Note: the PDK is modified. The flow below ran on ASAP7 with modified .lib files, in which the cells' delays, pin capacitances and power were randomly rescaled. The results are therefore not those of the original ASAP7. The other PDK files (.lef, .gds, wire RC) are unchanged.

[config.mk]
export PLATFORM = asap7
export DESIGN_NAME = div_rate_ctrl
export DESIGN_NICKNAME = d
export VERILOG_FILES = /design/src/rtl/div_ctrl_pkg.sv /design/src/rtl/div_counter.sv /design/src/rtl/div_rate_ctrl.sv
export SDC_FILE = /design/constraint.sdc
export NUM_CORES = 1
export LEC_CHECK = 0
export BUFFER_PORTS_ARGS = -buffer_cell BUFx2_ASAP7_75t_R
export CAP_MARGIN = 20
export CELL_PAD_IN_SITES_DETAIL_PLACEMENT = 1
export CELL_PAD_IN_SITES_GLOBAL_PLACEMENT = 2
export CORE_ASPECT_RATIO = 1.4
export CORE_MARGIN = 2
export CORE_UTILIZATION = 44
export CORNER = WC
export CTS_CLUSTER_SIZE = 28
export DETAILED_ROUTE_END_ITERATION = 16
export GPL_ROUTABILITY_DRIVEN = 0
export PLACE_DENSITY = 0.87
export SLEW_MARGIN = 20
export SYNTH_ARGS = -nofsm -noshare
export SYNTH_HDL_FRONTEND = slang
export SYNTH_SLANG_ARGS = --single-unit
export WC_NLDM_LIB_FILES = /design/modified/asap7sc7p5t_AO_RVT_SS_nldm_211120.lib /design/modified/asap7sc7p5t_INVBUF_RVT_SS_nldm_220122.lib /design/modified/asap7sc7p5t_OA_RVT_SS_nldm_211120.lib /design/modified/asap7sc7p5t_SIMPLE_RVT_SS_nldm_211120.lib /design/modified/asap7sc7p5t_SEQ_RVT_SS_nldm_220123.lib
[constraint.sdc]
# times in ps, capacitances in fF
create_clock -name clk -period 895 [get_ports clk]
set_input_delay 44.75 -clock clk [delete_from_list [all_inputs] [get_ports clk]]
set_output_delay 44.75 -clock clk [all_outputs]
set_load 2 [all_outputs]
[src/rtl/div_ctrl_pkg.sv]
// Shared definitions for the programmable slow-clock rate controller:
// controller state encoding, counter width and the default rate table.
package div_ctrl_pkg;

  localparam int CNT_W = 32;

  // Default divide limits. Tick period is limit+1 clock cycles.
  localparam logic [CNT_W-1:0] RATE0_DEF = 32'd6250000;
  localparam logic [CNT_W-1:0] RATE1_DEF = 32'd3125000;
  localparam logic [CNT_W-1:0] RATE2_DEF = 32'd12500000;
  localparam logic [CNT_W-1:0] RATE3_DEF = 32'd1;

  typedef enum logic [1:0] {
    IDLE = 2'd0,
    RUN  = 2'd1,
    HOLD = 2'd2
  } state_t;

endpackage

[src/rtl/div_counter.sv]
// Single divider counter: counts 0..limit, flags the terminal count and
// toggles a square-wave output there. The limit register only changes on
// an explicit load, so the owner decides when a new rate takes effect.
module div_counter
  import div_ctrl_pkg::*;
#(
  parameter int             W           = CNT_W,
  parameter logic [W-1:0]   RESET_LIMIT = '0
) (
  input  logic         clk,
  input  logic         reset,
  input  logic         en,
  input  logic         clr,
  input  logic         load,
  input  logic [W-1:0] limit_in,
  output logic         tc,
  output logic         clk_div
);

  logic [W-1:0] r_count;
  logic [W-1:0] r_limit;
  logic         r_clk_div;

  // Equality compare only: a limit below the count simply wraps through 2^W.
  assign tc      = en & (r_count == r_limit);
  assign clk_div = r_clk_div;

  // Count while enabled; wrap to zero and toggle the divided clock at terminal count.
  always_ff @(posedge clk or negedge reset) begin
    if (!reset) begin
      // NOTE: state registers use non-blocking assignments so every flop samples pre-edge values.
      r_count   <= '0;
      r_clk_div <= 1'b0;
    end else if (clr) begin
      r_count   <= '0;
      r_clk_div <= 1'b0;
    end else if (en) begin
      if (tc) begin
        r_count   <= '0;
        r_clk_div <= ~r_clk_div;
      end else begin
        r_count   <= r_count + W'(1);
      end
    end
  end

  // Active limit register, replaced only when the controller requests a reload.
  always_ff @(posedge clk or negedge reset) begin
    if (!reset) begin
      r_limit <= RESET_LIMIT;
    end else if (load) begin
      r_limit <= limit_in;
    end
  end

endmodule

[src/rtl/div_rate_ctrl.sv]
// Programmable rate controller: start/pause/stop sequencing of one divider,
// a small writable table of divide limits, and reloads of the active limit
// only at terminal count so clk_div never has a short or long half-period.
module div_rate_ctrl
  import div_ctrl_pkg::*;
#(
  parameter int               CNT_W     = div_ctrl_pkg::CNT_W,
  parameter int               NUM_RATES = 4,
  parameter logic [CNT_W-1:0] RATE0     = CNT_W'(RATE0_DEF),
  parameter logic [CNT_W-1:0] RATE1     = CNT_W'(RATE1_DEF),
  parameter logic [CNT_W-1:0] RATE2     = CNT_W'(RATE2_DEF),
  parameter logic [CNT_W-1:0] RATE3     = CNT_W'(RATE3_DEF),
  localparam int              SEL_W     = $clog2(NUM_RATES)
) (
  input  logic             clk,
  input  logic             reset,
  input  logic             start,
  input  logic             pause,
  input  logic             stop,
  input  logic [SEL_W-1:0] rate_sel,
  input  logic             cfg_valid,
  output logic             cfg_ready,
  input  logic [SEL_W-1:0] cfg_idx,
  input  logic [CNT_W-1:0] cfg_limit,
  output logic             tick,
  output logic             clk_div,
  output logic             busy,
  output logic [1:0]       state
);

  function automatic logic [CNT_W-1:0] rate_init(input int idx);
    case (idx % 4)
      0:       return RATE0;
      1:       return RATE1;
      2:       return RATE2;
      default: return RATE3;
    endcase
  endfunction

  state_t           r_state;
  logic             r_tick;
  logic             r_busy;
  logic [CNT_W-1:0] r_table [NUM_RATES];
  logic [SEL_W-1:0] r_active_idx;
  logic             r_dirty;

  logic             w_cfg_fire;
  logic             w_en;
  logic             w_clr;
  logic             w_start_idle;
  logic             w_reload_req;
  logic             w_load;
  logic             w_tc;
  logic [CNT_W-1:0] w_limit_sel;

  // The table never back-pressures writes.
  assign cfg_ready    = 1'b1;
  assign w_cfg_fire   = cfg_valid & cfg_ready;

  // Pre-write table contents: a write landing on a reload edge is seen one period later.
  assign w_limit_sel  = r_table[rate_sel];

  // Counting is frozen on the pause/stop edge itself, so HOLD keeps the count it was paused at.
  assign w_en         = (r_state == RUN) & ~stop & ~pause;
  assign w_clr        = stop | (r_state == IDLE);
  assign w_start_idle = (r_state == IDLE) & start & ~stop;

  // Reload when the selection moved or the active entry was rewritten since the last load.
  assign w_reload_req = (rate_sel != r_active_idx) | r_dirty;
  assign w_load       = w_start_idle | (w_tc & w_reload_req);

  assign tick         = r_tick;
  assign busy         = r_busy;
  assign state        = r_state;

  div_counter #(
    .W           (CNT_W),
    .RESET_LIMIT (RATE0)
  ) u_counter (
    .clk      (clk),
    .reset    (reset),
    .en       (w_en),
    .clr      (w_clr),
    .load     (w_load),
    .limit_in (w_limit_sel),
    .tc       (w_tc),
    .clk_div  (clk_div)
  );

  // Rate table: small register file with defined power-up contents.
  always_ff @(posedge clk or negedge reset) begin
    if (!reset) begin
      // NOTE: this table is a handful of flops whose reset values are part of the contract, so resetting it is intended; a RAM-backed table would not be reset.
      for (int i = 0; i < NUM_RATES; i++) begin
        r_table[i] <= rate_init(i);
      end
    end else if (w_cfg_fire) begin
      r_table[cfg_idx] <= cfg_limit;
    end
  end

  // Track which entry the counter's limit came from and whether it has since been rewritten.
  always_ff @(posedge clk or negedge reset) begin
    if (!reset) begin
      r_active_idx <= '0;
      r_dirty      <= 1'b0;
    end else if (w_load) begin
      r_active_idx <= rate_sel;
      // A write to the newly loaded entry on this same edge was not captured yet.
      r_dirty      <= w_cfg_fire & (cfg_idx == rate_sel);
    end else if (w_cfg_fire && (cfg_idx == r_active_idx)) begin
      r_dirty      <= 1'b1;
    end
  end

  // Control FSM with registered tick/busy/state; stop beats pause beats start.
  always_ff @(posedge clk or negedge reset) begin
    if (!reset) begin
      r_state <= IDLE;
      r_tick  <= 1'b0;
      r_busy  <= 1'b0;
    end else begin
      r_tick <= w_tc;
      if (stop) begin
        r_state <= IDLE;
        r_busy  <= 1'b0;
      end else begin
        case (r_state)
          IDLE: begin
            if (start) begin
              r_state <= RUN;
              r_busy  <= 1'b1;
            end
          end
          RUN: begin
            if (pause) begin
              r_state <= HOLD;
            end
          end
          HOLD: begin
            if (!pause && start) begin
              r_state <= RUN;
            end
          end
          default: begin
            r_state <= IDLE;
            r_busy  <= 1'b0;
          end
        endcase
      end
    end
  end

endmodule

[asap7_excerpts/config.mk]
# Excerpt of asap7/config.mk
# A value set with ?= is a default, which the design's own settings replace.
export DONT_USE_CELLS          = *x1p*_ASAP7* *xp*_ASAP7*
export DONT_USE_CELLS          += SDF* ICG*
export MIN_ROUTING_LAYER       ?= M2
export MIN_CLK_ROUTING_LAYER   ?= M4
export MAX_ROUTING_LAYER       ?= M7
[asap7_excerpts/tech.lef]
# Excerpt of asap7/lef/asap7_tech_1x_201209.lef
LAYER M1
  TYPE ROUTING ;
  DIRECTION VERTICAL ;
  PITCH 0.036 ;
  WIDTH 0.018 ;
END M1
LAYER M2
  TYPE ROUTING ;
  DIRECTION HORIZONTAL ;
  WIDTH 0.018 ;
  PITCH 0.045 0.036 ;
END M2
LAYER M3
  TYPE ROUTING ;
  DIRECTION VERTICAL ;
  PITCH 0.036 ;
  WIDTH 0.018 ;
END M3
LAYER M4
  TYPE ROUTING ;
  DIRECTION HORIZONTAL ;
  PITCH 0.048 ;
  WIDTH 0.024 ;
END M4
LAYER M5
  TYPE ROUTING ;
  DIRECTION VERTICAL ;
  PITCH 0.048 ;
  WIDTH 0.024 ;
END M5
LAYER M6
  TYPE ROUTING ;
  DIRECTION HORIZONTAL ;
  PITCH 0.064 ;
  WIDTH 0.032 ;
END M6
LAYER M7
  TYPE ROUTING ;
  DIRECTION VERTICAL ;
  PITCH 0.064 ;
  WIDTH 0.032 ;
  TYPE ROUTING ;
  DIRECTION VERTICAL ;
END M7
# Excerpt of asap7/lef/asap7sc7p5t_28_R_1x_220121a.lef
SITE asap7sc7p5t
  CLASS CORE ;
  SIZE 0.054 BY 0.270 ;
END asap7sc7p5t
[asap7_excerpts/setRC.tcl]
# Excerpt of asap7/setRC.tcl
# kohm/um and fF/um, for estimates until the routed wires are extracted.
set_layer_rc -layer M2 -resistance 4.62311E-02 -capacitance 1.84542E-01
set_layer_rc -layer M3 -resistance 3.63251E-02 -capacitance 1.53955E-01
set_layer_rc -layer M4 -resistance 2.03083E-02 -capacitance 1.89434E-01
set_layer_rc -layer M5 -resistance 1.93005E-02 -capacitance 1.71593E-01
set_layer_rc -layer M6 -resistance 1.18619E-02 -capacitance 1.76146E-01
set_layer_rc -layer M7 -resistance 1.25311E-02 -capacitance 1.47030E-01
set_wire_rc -signal -resistance 3.23151E-02 -capacitance 1.73323E-01
set_wire_rc -clock -resistance 5.13971E-02 -capacitance 1.44549E-01
[asap7_excerpts/modified/cells.lib]
/* Modified .lib (not the original ASAP7 values) */
/* An excerpt, not the whole library; the values are the modified ones that the flow read. It holds,
   for a selection of cell families, the type with the most instances after synthesis of the first
   run. It also covers part of the worst setup path after synthesis of the first run. Some of that
   path's arcs have their delay table, with only the index points near the path's slews and loads.
   Where several tables fit an arc's edges, the slowest sets its delay; tables that set no delay on
   this path are left out. The other tables are samples, cut to their first index points. Units and
   nominal conditions, the same in each file, are given once. Other cells, attributes and tables are
   omitted. */
/* /design/modified/asap7sc7p5t_AO_RVT_SS_nldm_211120.lib (modified) */
library (asap7sc7p5t_AO_RVT_SS_nldm_211120) {
  delay_model : table_lookup;
  capacitive_load_unit (1,ff);
  leakage_power_unit : "1pW";
  time_unit : "1ps";
  voltage_unit : "1V";
  nom_voltage : 0.63;
  lu_table_template (delay_template_7x7_x1) {
    variable_1 : input_net_transition;
    variable_2 : total_output_net_capacitance;
  }
  power_lut_template (power_template_7x7_x1) {
    variable_1 : input_transition_time;
    variable_2 : total_output_net_capacitance;
  }
  cell (AO21x1_ASAP7_75t_R) {
    area : 0.08748;
    leakage_power () {
      value : 718.006;
    }
    pin (Y) {
      direction : output;
      function : "(A1 * A2) + (B)";
      internal_power () {
        related_pin : "B";
        when : "(!A1 * !A2)";
        rise_power (power_template_7x7_x1) {
          index_1 ("5, 10");
          index_2 ("0.72, 1.44");
          values ( \
            "0.0767877, 0.0793067", \
            "0.0745634, 0.0771799" \
          );
        }
      }
    }
    pin (A1) {
      direction : input;
      capacitance : 0.725453;
    }
    pin (A2) {
      direction : input;
      capacitance : 0.744835;
    }
    pin (B) {
      direction : input;
      capacitance : 0.746089;
    }
  }
  cell (AOI21x1_ASAP7_75t_R) {
    area : 0.11664;
    pin (Y) {
      direction : output;
      function : "(!A1 * !B) + (!A2 * !B)";
      timing () {
        related_pin : "B";
        timing_sense : negative_unate;
        timing_type : combinational;
        when : "(A1 * !A2)";
        cell_rise (delay_template_7x7_x1) {
          index_1 ("20, 40, 80");
          index_2 ("0.72, 1.44");
          values ( \
            "25.7125, 31.9309", \
            "32.4653, 40.0714", \
            "41.0535, 51.0787" \
          );
        }
      }
    }
    pin (A1) {
      direction : input;
      capacitance : 1.45152;
    }
    pin (A2) {
      direction : input;
      capacitance : 1.24835;
    }
    pin (B) {
      direction : input;
      capacitance : 1.50355;
    }
  }
}
/* /design/modified/asap7sc7p5t_INVBUF_RVT_SS_nldm_220122.lib (modified) */
library (asap7sc7p5t_INVBUF_RVT_SS_nldm_211120) {
  lu_table_template (delay_template_7x7_x1) {
    variable_1 : input_net_transition;
    variable_2 : total_output_net_capacitance;
  }
  cell (BUFx2_ASAP7_75t_R) {
    area : 0.0729;
    leakage_power () {
      value : 1169.26;
    }
    pin (Y) {
      direction : output;
      function : "A";
    }
    pin (A) {
      direction : input;
      capacitance : 0.57741;
    }
  }
  cell (BUFx3_ASAP7_75t_R) {
    area : 0.08748;
    pin (Y) {
      direction : output;
      function : "A";
      timing () {
        related_pin : "A";
        timing_sense : positive_unate;
        timing_type : combinational;
        cell_fall (delay_template_7x7_x1) {
          index_1 ("20, 40, 80");
          index_2 ("2.88, 5.76, 11.52, 23.04");
          values ( \
            "53.2273, 62.2173, 78.1184, 108.257", \
            "64.2412, 73.2651, 89.1597, 119.083", \
            "81.5998, 91.0188, 107.268, 137.367" \
          );
        }
      }
    }
    pin (A) {
      direction : input;
      capacitance : 0.669986;
    }
  }
  cell (INVx1_ASAP7_75t_R) {
    area : 0.04374;
    leakage_power () {
      value : 608.156;
    }
    pin (Y) {
      direction : output;
      function : "!A";
      timing () {
        related_pin : "A";
        timing_sense : negative_unate;
        timing_type : combinational;
        cell_rise (delay_template_7x7_x1) {
          index_1 ("5, 10, 20");
          index_2 ("0.72, 1.44");
          values ( \
            "14.3079, 21.0576", \
            "16.8559, 23.6521", \
            "21.9024, 28.8415" \
          );
        }
      }
    }
    pin (A) {
      direction : input;
      capacitance : 0.596129;
    }
  }
}
/* /design/modified/asap7sc7p5t_OA_RVT_SS_nldm_211120.lib (modified) */
library (asap7sc7p5t_OA_RVT_SS_nldm_211120) {
  lu_table_template (delay_template_7x7_x1) {
    variable_1 : input_net_transition;
    variable_2 : total_output_net_capacitance;
  }
  cell (OA211x2_ASAP7_75t_R) {
    area : 0.11664;
    leakage_power () {
      value : 942.782;
    }
    pin (Y) {
      direction : output;
      function : "(A1 * B * C) + (A2 * B * C)";
      timing () {
        related_pin : "A1";
        timing_sense : positive_unate;
        timing_type : combinational;
        cell_fall (delay_template_7x7_x1) {
          index_1 ("20, 40, 80");
          index_2 ("1.44, 2.88, 5.76");
          values ( \
            "89.3066, 99.7335, 116.214", \
            "97.2752, 107.71, 124.302", \
            "112.802, 123.337, 140.016" \
          );
        }
      }
    }
    pin (A1) {
      direction : input;
      capacitance : 0.570173;
    }
    pin (A2) {
      direction : input;
      capacitance : 0.606568;
    }
    pin (B) {
      direction : input;
      capacitance : 0.459827;
    }
    pin (C) {
      direction : input;
      capacitance : 0.472697;
    }
  }
}
/* /design/modified/asap7sc7p5t_SIMPLE_RVT_SS_nldm_211120.lib (modified) */
library (asap7sc7p5t_SIMPLE_RVT_SS_nldm_211120) {
  lu_table_template (delay_template_7x7_x1) {
    variable_1 : input_net_transition;
    variable_2 : total_output_net_capacitance;
  }
  power_lut_template (power_template_7x7_x1) {
    variable_1 : input_transition_time;
    variable_2 : total_output_net_capacitance;
  }
  cell (AND2x2_ASAP7_75t_R) {
    area : 0.08748;
    leakage_power () {
      value : 925.969;
    }
    pin (Y) {
      direction : output;
      function : "(A * B)";
      timing () {
        related_pin : "A";
        timing_sense : positive_unate;
        timing_type : combinational;
        cell_rise (delay_template_7x7_x1) {
          index_1 ("5, 10, 20");
          index_2 ("1.44, 2.88, 5.76");
          values ( \
            "49.0137, 58.8415, 76.1511", \
            "51.4836, 61.3065, 78.6283", \
            "56.021, 65.8134, 83.1298" \
          );
        }
      }
    }
    pin (A) {
      direction : input;
      capacitance : 0.487771;
    }
    pin (B) {
      direction : input;
      capacitance : 0.534523;
    }
  }
  cell (NAND2x1_ASAP7_75t_R) {
    area : 0.08748;
    leakage_power () {
      value : 877.114;
    }
    pin (Y) {
      direction : output;
      function : "(!A) + (!B)";
      timing () {
        related_pin : "A";
        timing_sense : negative_unate;
        timing_type : combinational;
        cell_rise (delay_template_7x7_x1) {
          index_1 ("5, 10");
          index_2 ("0.72, 1.44");
          values ( \
            "23.3991, 30.8186", \
            "25.9693, 33.4526" \
          );
        }
      }
    }
    pin (A) {
      direction : input;
      capacitance : 1.23012;
    }
    pin (B) {
      direction : input;
      capacitance : 1.22951;
    }
  }
  cell (NOR2x1_ASAP7_75t_R) {
    area : 0.08748;
    leakage_power () {
      value : 1068.5;
    }
    pin (Y) {
      direction : output;
      function : "(!A * !B)";
      timing () {
        related_pin : "A";
        timing_sense : negative_unate;
        timing_type : combinational;
        cell_rise (delay_template_7x7_x1) {
          index_1 ("5, 10");
          index_2 ("0.72, 1.44");
          values ( \
            "18.407, 24.5451", \
            "20.5614, 26.745" \
          );
        }
      }
      internal_power () {
        related_pin : "B";
        rise_power (power_template_7x7_x1) {
          index_1 ("5, 10, 20");
          index_2 ("0.72, 1.44");
          values ( \
            "0.263223, 0.267053", \
            "0.256165, 0.26076", \
            "0.250472, 0.25421" \
          );
        }
      }
    }
    pin (A) {
      direction : input;
      capacitance : 0.911999;
    }
    pin (B) {
      direction : input;
      capacitance : 0.926984;
    }
  }
  cell (OR3x1_ASAP7_75t_R) {
    area : 0.08748;
    leakage_power () {
      value : 937.357;
    }
    pin (Y) {
      direction : output;
      function : "(A) + (B) + (C)";
    }
    pin (A) {
      direction : input;
      capacitance : 0.724916;
    }
    pin (B) {
      direction : input;
      capacitance : 0.674392;
    }
    pin (C) {
      direction : input;
      capacitance : 0.67508;
    }
  }
  cell (OR5x2_ASAP7_75t_R) {
    area : 0.13122;
    pin (Y) {
      direction : output;
      function : "(A) + (B) + (C) + (D) + (E)";
      timing () {
        related_pin : "E";
        timing_sense : positive_unate;
        timing_type : combinational;
        cell_fall (delay_template_7x7_x1) {
          index_1 ("20, 40");
          index_2 ("2.88, 5.76, 11.52");
          values ( \
            "89.1196, 100.611, 118.663", \
            "91.9601, 103.42, 121.493" \
          );
        }
      }
    }
    pin (A) {
      direction : input;
      capacitance : 0.636739;
    }
    pin (B) {
      direction : input;
      capacitance : 0.570336;
    }
    pin (C) {
      direction : input;
      capacitance : 0.568156;
    }
    pin (D) {
      direction : input;
      capacitance : 0.57125;
    }
    pin (E) {
      direction : input;
      capacitance : 0.621088;
    }
  }
  cell (TIEHIx1_ASAP7_75t_R) {
    area : 0.04374;
    leakage_power () {
      value : 0.56426;
    }
    pin (H) {
      direction : output;
      function : "1";
    }
  }
  cell (XOR2x2_ASAP7_75t_R) {
    area : 0.16038;
    leakage_power () {
      value : 2336.99;
    }
    pin (Y) {
      direction : output;
      function : "(A * !B) + (!A * B)";
      timing () {
        related_pin : "A";
        timing_sense : positive_unate;
        timing_type : combinational;
        when : "!B";
        cell_fall (delay_template_7x7_x1) {
          index_1 ("80, 160, 320");
          index_2 ("1.44, 2.88, 5.76");
          values ( \
            "58.1345, 63.4846, 71.8256", \
            "72.904, 78.5619, 87.5183", \
            "92.6829, 99.0205, 108.602" \
          );
        }
      }
    }
    pin (A) {
      direction : input;
      capacitance : 0.821837;
    }
    pin (B) {
      direction : input;
      capacitance : 0.874121;
    }
  }
}
/* /design/modified/asap7sc7p5t_SEQ_RVT_SS_nldm_220123.lib (modified) */
library (asap7sc7p5t_SEQ_RVT_SS_nldm_220123) {
  lu_table_template (delay_template_7x7) {
    variable_1 : input_net_transition;
    variable_2 : total_output_net_capacitance;
  }
  power_lut_template (passive_power_template_7x1) {
    variable_1 : input_transition_time;
  }
  cell (DFFASRHQNx1_ASAP7_75t_R) {
    area : 0.37908;
    leakage_power () {
      value : 1922.11;
    }
    pin (QN) {
      direction : output;
      function : "IQN";
      timing () {
        related_pin : "CLK";
        timing_sense : non_unate;
        timing_type : rising_edge;
        cell_fall (delay_template_7x7) {
          index_1 ("5, 10");
          index_2 ("2.88, 5.76, 11.52");
          values ( \
            "162.075, 194.133, 245.092", \
            "164.97, 197.006, 248.021" \
          );
        }
      }
    }
    pin (CLK) {
      direction : input;
      capacitance : 0.603235;
      internal_power () {
        when : "(!D * !RESETN * !SETN * !QN)";
        rise_power (passive_power_template_7x1) {
          index_1 ("5, 10, 20");
          values ( \
            "0.331138, 0.328686, 0.324801" \
          );
        }
      }
    }
    pin (D) {
      direction : input;
      capacitance : 0.733657;
    }
    pin (RESETN) {
      direction : input;
      capacitance : 0.978595;
    }
    pin (SETN) {
      direction : input;
      capacitance : 1.42671;
    }
    ff (IQN,IQNN) {
      clear : "!SETN";
      clocked_on : "CLK";
      next_state : "!D";
      preset : "!RESETN";
    }
  }
}
(results with the modified .lib)
# After elaboration in Yosys (flattened, before gate mapping)
# Index checks and enable logic that the tools add are counted.
# W data, S select, Z words.
classes:
  n_addsub: 1
  n_lt_le_gt_ge: 3
  eq_ne: 10
  muxes: 22
  bitwise_logic: 15
  n_reduce_logical: 12
ops:
  columns: ["cell", "n"]
  rows:
  - ["$mux W32", 6]
  - ["$bwmux W128", 1]
  - ["$bmux W32 S2", 1]
  - ["$demux W32 S2", 1]
  - ["$add A32 B1 Y32 const B", 1]
  - ["$eq A32 B32 Y1", 1]
  - ["$ne A3 B3 Y1 const B", 3]
  - ["$mux W2", 4]
  - ["$and A1 B1 Y1", 7]
  - ["$mux W1", 7]
  - ["$ge A3 B3 Y1 const B", 2]
  - ["$not A2 Y3", 2]
  - ["$pmux W2 S3", 1]
  - ["$reduce_bool A2 Y1", 3]
  - ["$eq A2 B2 Y1", 2]
  - ["$reduce_and A2 Y1", 2]
  - ["$logic_and A1 B1 Y1", 3]
  - ["$lt A3 B1 Y1 const B", 1]
  - ["$not A1 Y1", 3]
  - ["$or A1 B1 Y1", 3]
  - ["$reduce_and A3 Y1", 1]
  - ["$eq A2 B1 Y1 const B", 1]
  - ["$eq A2 B2 Y1 const B", 1]
  - ["$logic_not A2 Y1", 1]
  - ["other kinds (5)", 5]
totals:
  regBits: 200
  output_inout_bits: 6
  elab_cells: 75

# Depth between registers and ports, before layout
# Gate-level depths: netlist of the first run.
depth:
  ltp_word: 7
  depth_mapped: 9
  mapped_depth_nobuf: 6

# Modules after synthesis
# Synthesis of the first run repeated with hierarchy kept, for this count alone.
unflattened:
  cells_unflattened: 1030
  area_unflattened_um2: 153.134
by_module_without_submodules:
  columns: ["module", "n_inst", "cells_each", "area_per_inst_um2"]
  rows:
  - ["div_rate_ctrl", 1, 714, 103.183]
  - ["div_counter", 1, 316, 49.951]

# Least setup slack after synthesis of the first run
# No wires, ideal clock.
synth_timing:
  path_kind: "reg-to-reg"
  start: "register u_counter.r_count[12]"
  end: "register u_counter.r_limit[27]"
  setup_ps: 64.6
  t_arrival_ps: 679.3
  required_ps: 830.4
  path_slack_ps: 151.1
  path_stages_with_launch: 8
  synth_period_minus_slack_ps: 743.9
  cell_sequence: "DFFASRHQNx1 > XOR2x2 > AO221x1 > OR4x1 > OR5x2 > BUFx3 > OA211x2 > AOI21x1"
synth_between:
  elab_chain_cells: 4
synth_lines:
  columns: ["element", "line", "source"]
  rows:
  - ["from (decl)", "div_counter.sv:20", "logic [W-1:0] r_count;"]
  - ["from (signal assigned)", "div_counter.sv:42", "r_count <= r_count + W'(1);"]
  - ["$eq A32 B32 Y1", "div_counter.sv:25", "assign tc = en & (r_count == r_limit);"]
  - ["$and A1 B1 Y1", "div_counter.sv:25", null]
  - ["$and A1 B1 Y1", "div_rate_ctrl.sv:70", "assign w_load = w_start_idle | (w_tc & w_reload_req);"]
  - ["$or A1 B1 Y1", "div_rate_ctrl.sv:70", null]
  - ["to (signal assigned)", "div_counter.sv:52", "r_limit <= limit_in;"]
  - ["to (decl)", "div_counter.sv:21", "logic [W-1:0] r_limit;"]
# Every way passes these cells.
# A chain may end at the register's enable or synchronous reset.

# Worst setup path after layout of the first run
layout_timing:
  start: "register u_counter.r_count[22]"
  end: "register u_counter.r_limit[8]"
# The elaborated chain is that of the path after synthesis.

# Use of the excerpt's cells after synthesis of the first run
synth_cell_usage:
  columns: ["cell", "n", "area_um2"]
  rows:
  - ["DFFASRHQNx1", 200, 75.816]
  - ["AO21x1", 161, 14.084]
  - ["NOR2x1", 132, 11.547]
  - ["INVx1", 81, 3.543]
  - ["OA211x2", 67, 7.815]
  - ["BUFx2", 59, 4.301]
  - ["XOR2x2", 45, 7.217]
  - ["NAND2x1", 41, 3.587]
  - ["AND2x2", 39, 3.412]
  - ["AOI21x1", 34, 3.966]
  - ["OR3x1", 22, 1.925]
  - ["BUFx3", 9, 0.787]
  - ["OR5x2", 1, 0.131]
  - ["TIEHIx1", 1, 0.044]
  - ["other types (16)", 144, 16.475]
  - ["all cells", 1036, 154.650]

# Worst setup path after synthesis of the first run, arc by arc
# No wires, ideal clock.
synth_launch:
  path_kind: "reg-to-reg"
  launch_clk_at_ps: 0.0
synth_path_arcs:
  columns: ["cell", "pins", "edges", "in_slew_ps", "fanout", "output_load_fF", "arc_delay_ps", "out_arrival_ps"]
  rows:
  - ["DFFASRHQNx1", "CLK->QN", "rise->fall", 0.0, 6, 5.11, 184.0, 184.0]
  - ["XOR2x2", "A->Y", "fall->fall", 126.2, 1, 0.63, 63.6, 247.5]
  - ["AO221x1", "C->Y", "fall->fall", 17.4, 1, 0.73, 62.6, 310.2]
  - ["OR4x1", "A->Y", "fall->fall", 28.9, 2, 1.74, 57.3, 367.4]
  - ["OR5x2", "E->Y", "fall->fall", 30.0, 6, 4.98, 98.9, 466.3]
  - ["BUFx3", "A->Y", "fall->fall", 47.8, 10, 6.61, 79.1, 545.4]
  - ["OA211x2", "A1->Y", "fall->fall", 47.4, 1, 1.50, 100.6, 646.1]
  - ["AOI21x1", "B->Y", "fall->rise", 42.8, 1, 0.73, 33.2, 679.3]
synth_capture:
  t_arrival_ps: 679.3
  required_ps: 830.4
  path_slack_ps: 151.1

(results with the modified .lib)
==> summary.txt, run 1 <==
Outcome
  • Status: complete, no violations

Clock network
  • CTS tree: built
  • CTS Buffer Depth: 2
  • Clk pin slew, worst setup/hold paths: 40 ps
  • Clock Sinks: 200
  • Worst skew pair latency: 211 ps
  • Clock H-tree levels: 4
  • Clk root buf: BUFx8
  • Num CTS Buffers: 17

Logic synthesis
  • Top-area cell type share of the netlist area: 49.02%
  • Cell Area, Synth: 154.7 µm²
  • Area leader, netlist: DFFASRHQNx1
  • Main area contributors after synthesis: DFFASRHQNx1 49%, AO21x1 9.1%, NOR2x1 7.5%
  • Post-synthesis sequential area ratio: 49.02%
  • Most frequent cell after synthesis: DFFASRHQNx1
  • Distinct cells, synth: 30
  • Synth cell count leaders: 200 x DFFASRHQNx1, 161 x AO21x1, 132 x NOR2x1
  • Asr flop ratio synth: 100.0%
  • Avg Cell Area, Syn: 0.1493 µm²
  • Register bit total from synthesis: 200
  • Main synth FF type: DFFASRHQNx1
  • Synth Warn #: 1
  • Gate Count Post-Synth: 1036

Floorplanning
  • Initial Utilization: 44.85%
  • I/O pin count: 48
  • Die Height: 26.18 µm
  • Die area: 519.6 µm²
  • # rows: 81
  • Core ar.: 344.8 µm²
  • Die Wd: 19.84 µm

Placed design
  • Placed cells: 1405
  • Number of port buffers: 46
  • Post-DP HPWL: 2100 µm

Route
  • M2 WL: 1237 µm
  • DRT antenna net count: 0
  • Post-route DRC: 0
  • Routed wire per std cell: 2.050 µm
  • M3 wire length: 1719 µm
  • Final wirelength: 3252 µm
  • Routed vias/inst: 6.629
  • Vias: 10.51k
  • Drt pass-1 iters: 4
  • Drt initial violations: 233
  • WL M4: 226 µm

STA
  • Setup violations, final: 0
  • Clk_skew: 17.48 ps
  • Fmax: 1197 MHz
  • TNS Setup: 0 ps
  • Min Clock Period, post-route: 835.7 ps
  • Max-slew violation count: 0
  • Period Utilization, post-route: 93.37%
  • Unrepaired setup endpoints after global routing: false
  • Actual slew at the worst max-slew pin: 243.1 ps
  • Rel. slew slack: 24.02%
  • Endpoints failing hold: 0

Global route
  • Total Routing Usage GR: 7.757%
  • Largest net degree at the start of global routing: 65
  • Congestion Overflow GR: 0
  • Vias in the first global route: 10.32k
  • First-pass GRT wire length: 5245 µm

Setup path
  • Crit-path max FO: 10
  • Crit path DAT: 1018 ps
  • Crit start category: flop
  • Setup crit end kind: flop
  • Worst Path Required: 1077 ps
  • WS Path Type: reg2reg

Power
  • P_leak: 983.0 nW
  • VDD IR-drop max: 0.001712 V
  • Power per cell area: 4017 mW/mm²

Layout
  • Utilization after layout: 54.18%
  • Layout Cells excl Fill: 1586
  • Post-layout net count: 1454
  • Multi-input gate area: 68.37 µm²
  • Share of cells above drive strength 1: 33.64%
  • Ant diodes: 0
  • Number of fill cells: 2370
  • Area grow syn2layout: 20.81%
  • Sequential cell area: 75.82 µm²

Hold path
  • Hold crit path type: in2reg

Job
  • Max cap viols: 0
[path summary, 6_finish.rpt]
check / slack, ps / to / depth (start not counted) / start
worst min register to register: 179 / r_table[61] / 2 / r_table[61]
max in group asynchronous: 669 / r_table[82] / 5 / reset
worst max register to register: 59 / u_counter.r_limit[8] / 7 / u_counter.r_count[22]
worst max-delay path: 59 / u_counter.r_limit[8] / 7 / u_counter.r_count[22]
worst min-delay path: 13 / u_counter.r_count[3] / 4 / stop
min in group asynchronous: 32 / r_table[104] / 5 / reset
[layer usage]
metal / GRT usage, % / share of wire, %
M2: 17.10 / 38
M3: 16.70 / 53
M4: 1.976 / 6.9
M5: 1.877 / 2.1
M6: 0 / 0
M7: 0 / 0
[stage by stage]
stage	power, W	setup WS (ps)	instance area, µm²	hold WS, ps
4_1_cts	0.0007529	31.11	186.0	7.925
6_report	0.0007505	59.31	186.8	12.99
3_5_place_dp	0.0005250	48.14	168.6	76.85
5_1_grt	0.0007703	39.69	186.8	8.318
2_1_floorplan	0.0005003	151.1	163.4	-22.08
3_3_place_gp	0.0005227	59.48	168.4	76.22
[layout by cell type (no fill, tap or decap), types with 2 or more instances in the layout]
master	count
BUFx10	3
DFFASRHQNx1	200
OA21x2	38
NAND2x1	41
XNOR2x2	7
BUFx8	4
TIEHIx1	201
INVx5	2
BUFx6f	7
NOR2x1	132
BUFx3	3
OR2x2	5
OAI21x1	14
AND3x1	26
AND2x4	11
AO22x1	2
AOI21x1	34
INVx1	81
OAI22x1	2
AND2x2	39
AO21x1	161
INVx3	4
XOR2x2	45
BUFx16f	16
BUFx5	6
OR3x1	22
OA211x2	67
OR5x1	8
BUFx12f	3
BUFx2	208
INVx2	7
OR4x1	19
[cell type report]
class	instances	area share, %
repair buffers	232	9.903
well taps	162	2.528
inverters	84	2.037
clock buffers	20	3.262
clock inverters	11	0.3902
multi-input cells	676	36.59
tie cells	201	4.706
flip-flops and latches	200	40.58
[sequential cells by signal, summed over array words and instances (netlist names)]
name / cells
r_table: 128
u_counter.clk_div: 1
r_dirty: 1
busy: 1
tick: 1
u_counter.r_limit: 32
state: 2
r_active_idx: 2
u_counter.r_count: 32
[cell families (layout without fill, tap and decap cells)]
kind of cell	Yosys count	count (layout)	synth area share, %
other cells	1	201	0.02828
xor+xnor	52	52	5.393
buf+inv	159	347	6.741
compound gates	319	319	20.74
flops	200	200	49.02
simple gates	305	305	18.07
[where the power goes]
part | switching (W) | internal, W
registers | 0.0000268 | 0.000323
clock network | 0.0000990 | 0.000121
logic | 0.0000777 | 0.000102
total | 0.000203 | 0.000546
[critical path, stage by stage (launching register included)]
cell and delay, ps:
DFFASRHQNx1 193, XOR2x2 62, OR4x1 52, OR3x1 51, OR5x2 112, OAI21x1 108, BUFx2 164, AOI21x1 56
[what timing repair did]
item	in CTS	in global routing
endpoints found under the setup margin	0	12
endpoints found under the hold margin	173	0
hold buffers	143	0
setup buffers	0	4
Note: power is estimated with default switching activity, not from simulation.
==> run 2: changes to the inputs <==
Settings changed: CTS_CLUSTER_DIAMETER set to 50, PLACE_DENSITY 0.87 to 0.89.
(results with the modified .lib)
==> run 2 against run 1 <==
Power shrank 0.35%. Combinational power is essentially flat. Register-to-register slack gained 8 ps. Sequential share of layout area grew 0.095 points. First-iteration DRC count shrank 3.9%. Non-clock buffer count shrank 8. Critical path depth is the same. Clock skew grew 2.0 ps. Critical path type unchanged. Largest power group unchanged.
==> summary.txt, run 2 (synthesis results as in run 1) <==
Outcome
  • Status: complete, no violations

STA
  • Max-slew violation count: 0
  • Fmax: 1208 MHz
  • Endpoints failing hold: 0
  • TNS Setup: 0 ps
  • Rel. slew slack: 28.89%
  • Actual slew at the worst max-slew pin: 227.5 ps
  • Unrepaired setup endpoints after global routing: false
  • Clk_skew: 19.45 ps
  • Setup violations, final: 0
  • Min Clock Period, post-route: 828.0 ps
  • Period Utilization, post-route: 92.51%

Layout
  • Post-layout net count: 1446
  • Max reg flops: 128
  • Sequential cell area: 75.82 µm²
  • Ant diodes: 0
  • Biggest regs: r_table: 128 flops, u_counter.r_count: 32 flops, u_counter.r_limit: 32 flops
  • Share of cells above drive strength 1: 33.17%
  • Most frequent cells in the layout: 201 x TIEHIx1, 201 x BUFx2, 200 x DFFASRHQNx1, 161 x AO21x1, 132 x NOR2x1
  • Finished Cell Area: 186.4 µm²
  • Largest reg by FF count: r_table
  • Multi-input gate area: 68.37 µm²
  • Area grow syn2layout: 20.52%
  • Number of fill cells: 2368

Clock network
  • Post-CTS Repair Setup Buffers: 0
  • CTS tree: built
  • CTS Buffer Depth: 2
  • Num CTS Buffers: 17
  • Clock Sinks: 200
  • Clk root buf: BUFx8
  • Hold buffers post-CTS: 142
  • Clock H-tree levels: 4
  • Worst skew pair latency: 212 ps
  • Clk pin slew, worst setup/hold paths: 39 ps

Floorplanning
  • Die area: 519.6 µm²
  • # rows: 81
  • I/O pin count: 48
  • Die Wd: 19.84 µm
  • Initial Utilization: 44.85%
  • Die Height: 26.18 µm
  • Core ar.: 344.8 µm²

Global route
  • Congestion Overflow GR: 0
  • Largest net degree at the start of global routing: 67
  • First-pass GRT wire length: 5304 µm
  • Vias in the first global route: 10.27k
  • Total Routing Usage GR: 7.869%

Route
  • Routed wire per std cell: 2.101 µm
  • Drt pass-1 iters: 4
  • Vias: 10.60k
  • DRT antenna net count: 0
  • Routed vias/inst: 6.727
  • Post-route DRC: 0
  • Final wirelength: 3311 µm
  • Drt initial violations: 224

Setup path
  • Setup crit end kind: flop
  • WS Path Type: reg2reg
  • Worst Path Required: 1040 ps
  • Crit path DAT: 973 ps
  • Crit-path max FO: 33
  • Crit start category: flop

Power
  • VDD IR-drop max: 0.002135 V
  • P_leak: 969.4 nW
  • Power per cell area: 4012 mW/mm²

Placed design
  • Post-DP HPWL: 2125 µm
  • Number of port buffers: 46
  • Placed cell areas: 168.6 µm²

Hold path
  • Hold crit path type: in2reg

Job
  • Max cap viols: 0
## run 2: where the power goes
part           internal (W)  switching, W  total [W]
registers          0.000323     0.0000269   0.000350
clock network      0.000117     0.0000998   0.000217
logic              0.000102     0.0000779   0.000181
total              0.000542      0.000205   0.000748
## run 2: final cells by class
class,instances,area share (%)
Sequential cell,200,40.68
Multi-Input combinational cell,676,36.68
Timing Repair Buffer,224,9.606
Tie cell,201,4.717
Clock buffer,19,3.129
Tap cell,162,2.534
Inverter,84,2.026
Clock inverter,10,0.6336
## run 2: worst paths after layout
path / startpoint / end / slack (ps) / cells past startpoint
min in group asynchronous: reset / r_table[12] / 27 / 5
max reg2reg: u_counter.r_count[16] / u_counter.r_limit[4] / 67 / 7
max in group asynchronous: reset / r_table[53] / 647 / 5
max: u_counter.r_count[16] / u_counter.r_limit[4] / 67 / 7
min reg2reg: r_table[34] / r_table[34] / 177 / 2
min: pause / state[1] / 14 / 4
## run 2: worst max-delay path: stages, from the launching register on
cell and delay (ps):
DFFASRHQNx1 172, INVx1 71, AO22x1 76, OR4x1 63
OR5x2 114, BUFx6f 101, OA211x2 118, AOI21x1 37
## run 2: through the flow
step / hold slack (ps) / util, % / power [W] / setup WS (ps) / std cells
6_report: 13.52 / 54.05 / 0.0007479 / 67.03 / 1576
5_1_grt: 9.924 / 54.05 / 0.0007668 / 49.66 / 1576
4_1_cts: 7.038 / 53.97 / 0.0007487 / 72.93 / 1574
3_5_place_dp: 79.99 / 48.90 / 0.0005249 / 85.05 / 1403
3_3_place_gp: 79.33 / 48.82 / 0.0005222 / 98.09 / 1401
2_1_floorplan: -22.08 / - / 0.0005003 / 151.1 / 1236
## run 2: per-layer routing
layer	up-vias	global-route usage [%]	wire length, µm	share of wire, %
M2	6103	17.29	1227	37
M6	0	0	0	0
M7	-	0	0	0
M3	463	17.27	1799	54
M1	3997	-	-	-
M4	39	1.856	228	6.9
M5	0	1.677	55	1.7
==> run 3: changes to the inputs <==
Settings changed: CAP_MARGIN 20 to 10, RECOVER_POWER set to 100.
(results with the modified .lib)
==> run 3 against run 2 <==
Register-to-register slack worse by 18 ps. Utilization down 0.47 points. Final cell count unchanged. Count of clock-buffer cells in the layout stayed put. Cell area shrank 0.88%. Routed wire length shrank 0.24%. Sequential power is essentially flat. Critical path depth unchanged. Power about the same. First-iteration DRC count shrank 19%. The flow now finishes with violations (slew limit). Flip-flop and latch count did not move.
==> summary.txt, run 3 (synthesis results as in run 1) <==
Floorplanning
  • Die area: 519.6 µm²
  • I/O pin count: 48
  • # rows: 81
  • Die Height: 26.18 µm
  • Initial Utilization: 44.85%
  • Die Wd: 19.84 µm
  • Core ar.: 344.8 µm²

STA
  • Setup violations, final: 0
  • Min Clock Period, post-route: 846.3 ps
  • Clk_skew: 19.53 ps
  • Period Utilization, post-route: 94.56%
  • Rel. slew slack: -180.5%
  • Endpoints failing hold: 0
  • Fmax: 1182 MHz
  • TNS Setup: 0 ps
  • Unrepaired setup endpoints after global routing: false
  • Max-slew violation count: 390
  • Actual slew at the worst max-slew pin: 897.7 ps

Hold path
  • Hold Path Origin: pause
  • Worst hold stages: 4
  • Hold endpoint: state[1]
  • Hold crit path type: in2reg

Power
  • Logic pwr share: 24.1%
  • VDD IR-drop max: 0.002134 V
  • Sw frac: 27.28%
  • P_sw: 0.0002042 W
  • Sequential Power Share: 46.9%
  • Power per cell area: 4052 mW/mm²
  • Final Power: 0.0007486 W
  • P_int: 0.0005434 W
  • P_leak: 935.7 nW
  • Clock Power Share: 29.0%

Layout
  • Sequential cell area: 75.82 µm²
  • Max reg flops: 128
  • Commonest non-fill, non-tap cell in the layout: BUFx2
  • Biggest regs: r_table: 128 flops, u_counter.r_count: 32 flops, u_counter.r_limit: 32 flops
  • Most frequent cells in the layout: 215 x BUFx2, 201 x TIEHIx1, 200 x DFFASRHQNx1, 161 x AO21x1, 132 x NOR2x1
  • Number of fill cells: 2376
  • Layout Cells excl Fill: 1576
  • Multi-input gate area: 67.77 µm²
  • Utilization after layout: 53.58%
  • Largest reg by FF count: r_table
  • Share of cells above drive strength 1: 32.96%
  • Ant diodes: 0
  • Post-layout net count: 1446
  • Area grow syn2layout: 19.47%
  • Finished Cell Area: 184.8 µm²

Outcome
  • Violated checks: slew limit
  • Status: finished, violations left

Setup path
  • Reg2reg end: r_active_idx[1]
  • Crit path DAT: 1003 ps
  • FF-to-FF path depth: 7
  • Crit-path max FO: 23
  • Reg2reg setup slack: 49 ps
  • WS Path Type: reg2reg
  • Crit start category: flop
  • Worst r2r src: u_counter.r_count[16]
  • Worst Path Required: 1051 ps
  • Setup crit end kind: flop

Clock network
  • Hold buffers post-CTS: 142
  • Clock H-tree levels: 4
  • Worst skew pair latency: 212 ps
  • Post-CTS Repair Setup Buffers: 0
  • CTS Buffer Depth: 2
  • Clk root buf: BUFx8
  • CTS tree: built
  • Clock Sinks: 200
  • Clk pin slew, worst setup/hold paths: 39 ps
  • Num CTS Buffers: 17

Route
  • Final wirelength: 3303 µm
  • Post-route DRC: 0
  • DRT antenna net count: 0
  • Routed wire per std cell: 2.096 µm
  • Drt initial violations: 182
  • Routed vias/inst: 6.696
  • Vias: 10.55k
  • Drt pass-1 iters: 4

Placed design
  • Placed cell areas: 168.6 µm²
  • Placed cells: 1403
  • Post-DP HPWL: 2125 µm
  • Number of port buffers: 46

Global route
  • Largest net degree at the start of global routing: 67
  • Vias in the first global route: 10.27k
  • First-pass GRT wire length: 5304 µm
  • Congestion Overflow GR: 0
  • Total Routing Usage GR: 7.869%

Job
  • Max cap viols: 0
## run 3: how the worst max path moves through the flow
stage	slack (ps)	end	cells after the start	start
floorplan	151	u_counter.r_limit[27]	7	u_counter.r_count[12]
detailed placement	85	r_active_idx[1]	7	u_counter.r_count[16]
finish	49	r_active_idx[1]	7	u_counter.r_count[16]
CTS	73	r_active_idx[1]	7	u_counter.r_count[16]
global route	27	r_active_idx[1]	7	u_counter.r_count[16]
global placement	98	r_active_idx[1]	7	u_counter.r_count[16]
## run 3: area by class of cell
type	count	share of cell area [%]
Clock buffer	19	3.157
Clock inverter	10	0.6392
Inverter	84	2.020
Multi-Input combinational cell	676	36.68
Sequential cell	200	41.04
Tap cell	162	2.557
Tie cell	201	4.759
Timing Repair Buffer	224	9.154
## run 3: critical path, stage by stage, from the launching register on
cell and delay, ps:
DFFASRHQNx1 172, INVx1 72, AO22x1 76, OR4x1 63
OR5x1 120, OAI21x1 83, BUFx6f 127, AO21x1 71
## run 3: routing by layer
layer  routed length (µm)  track usage (%)  vias up
M6                      0                0        0
M1                      -                -     3997
M4                    218            1.856       41
M3                   1792            17.27      448
M7                      0                0        -
M2                   1236            17.29     6067
M5                     55            1.677        0
## run 3: power by group through the flow
stage | Sequential (W) | Clock (W) | Combinational (W)
2_1_floorplan | 0.000353 | 0 | 0.000147
3_3_place_gp | 0.000357 | 0 | 0.000165
3_5_place_dp | 0.000358 | 0 | 0.000167
4_1_cts | 0.000350 | 0.000219 | 0.000180
5_1_grt | 0.000353 | 0.000225 | 0.000189
6_report | 0.000351 | 0.000217 | 0.000181
## run 3: metrics by stage
stage	hold WS (ps)	setup WS, ps
global placement	79.33	98.09
detailed placement	79.99	85.05
floorplan	-22.08	151.1
finish	13.35	48.68
CTS	7.038	72.93
global route	9.924	27.04
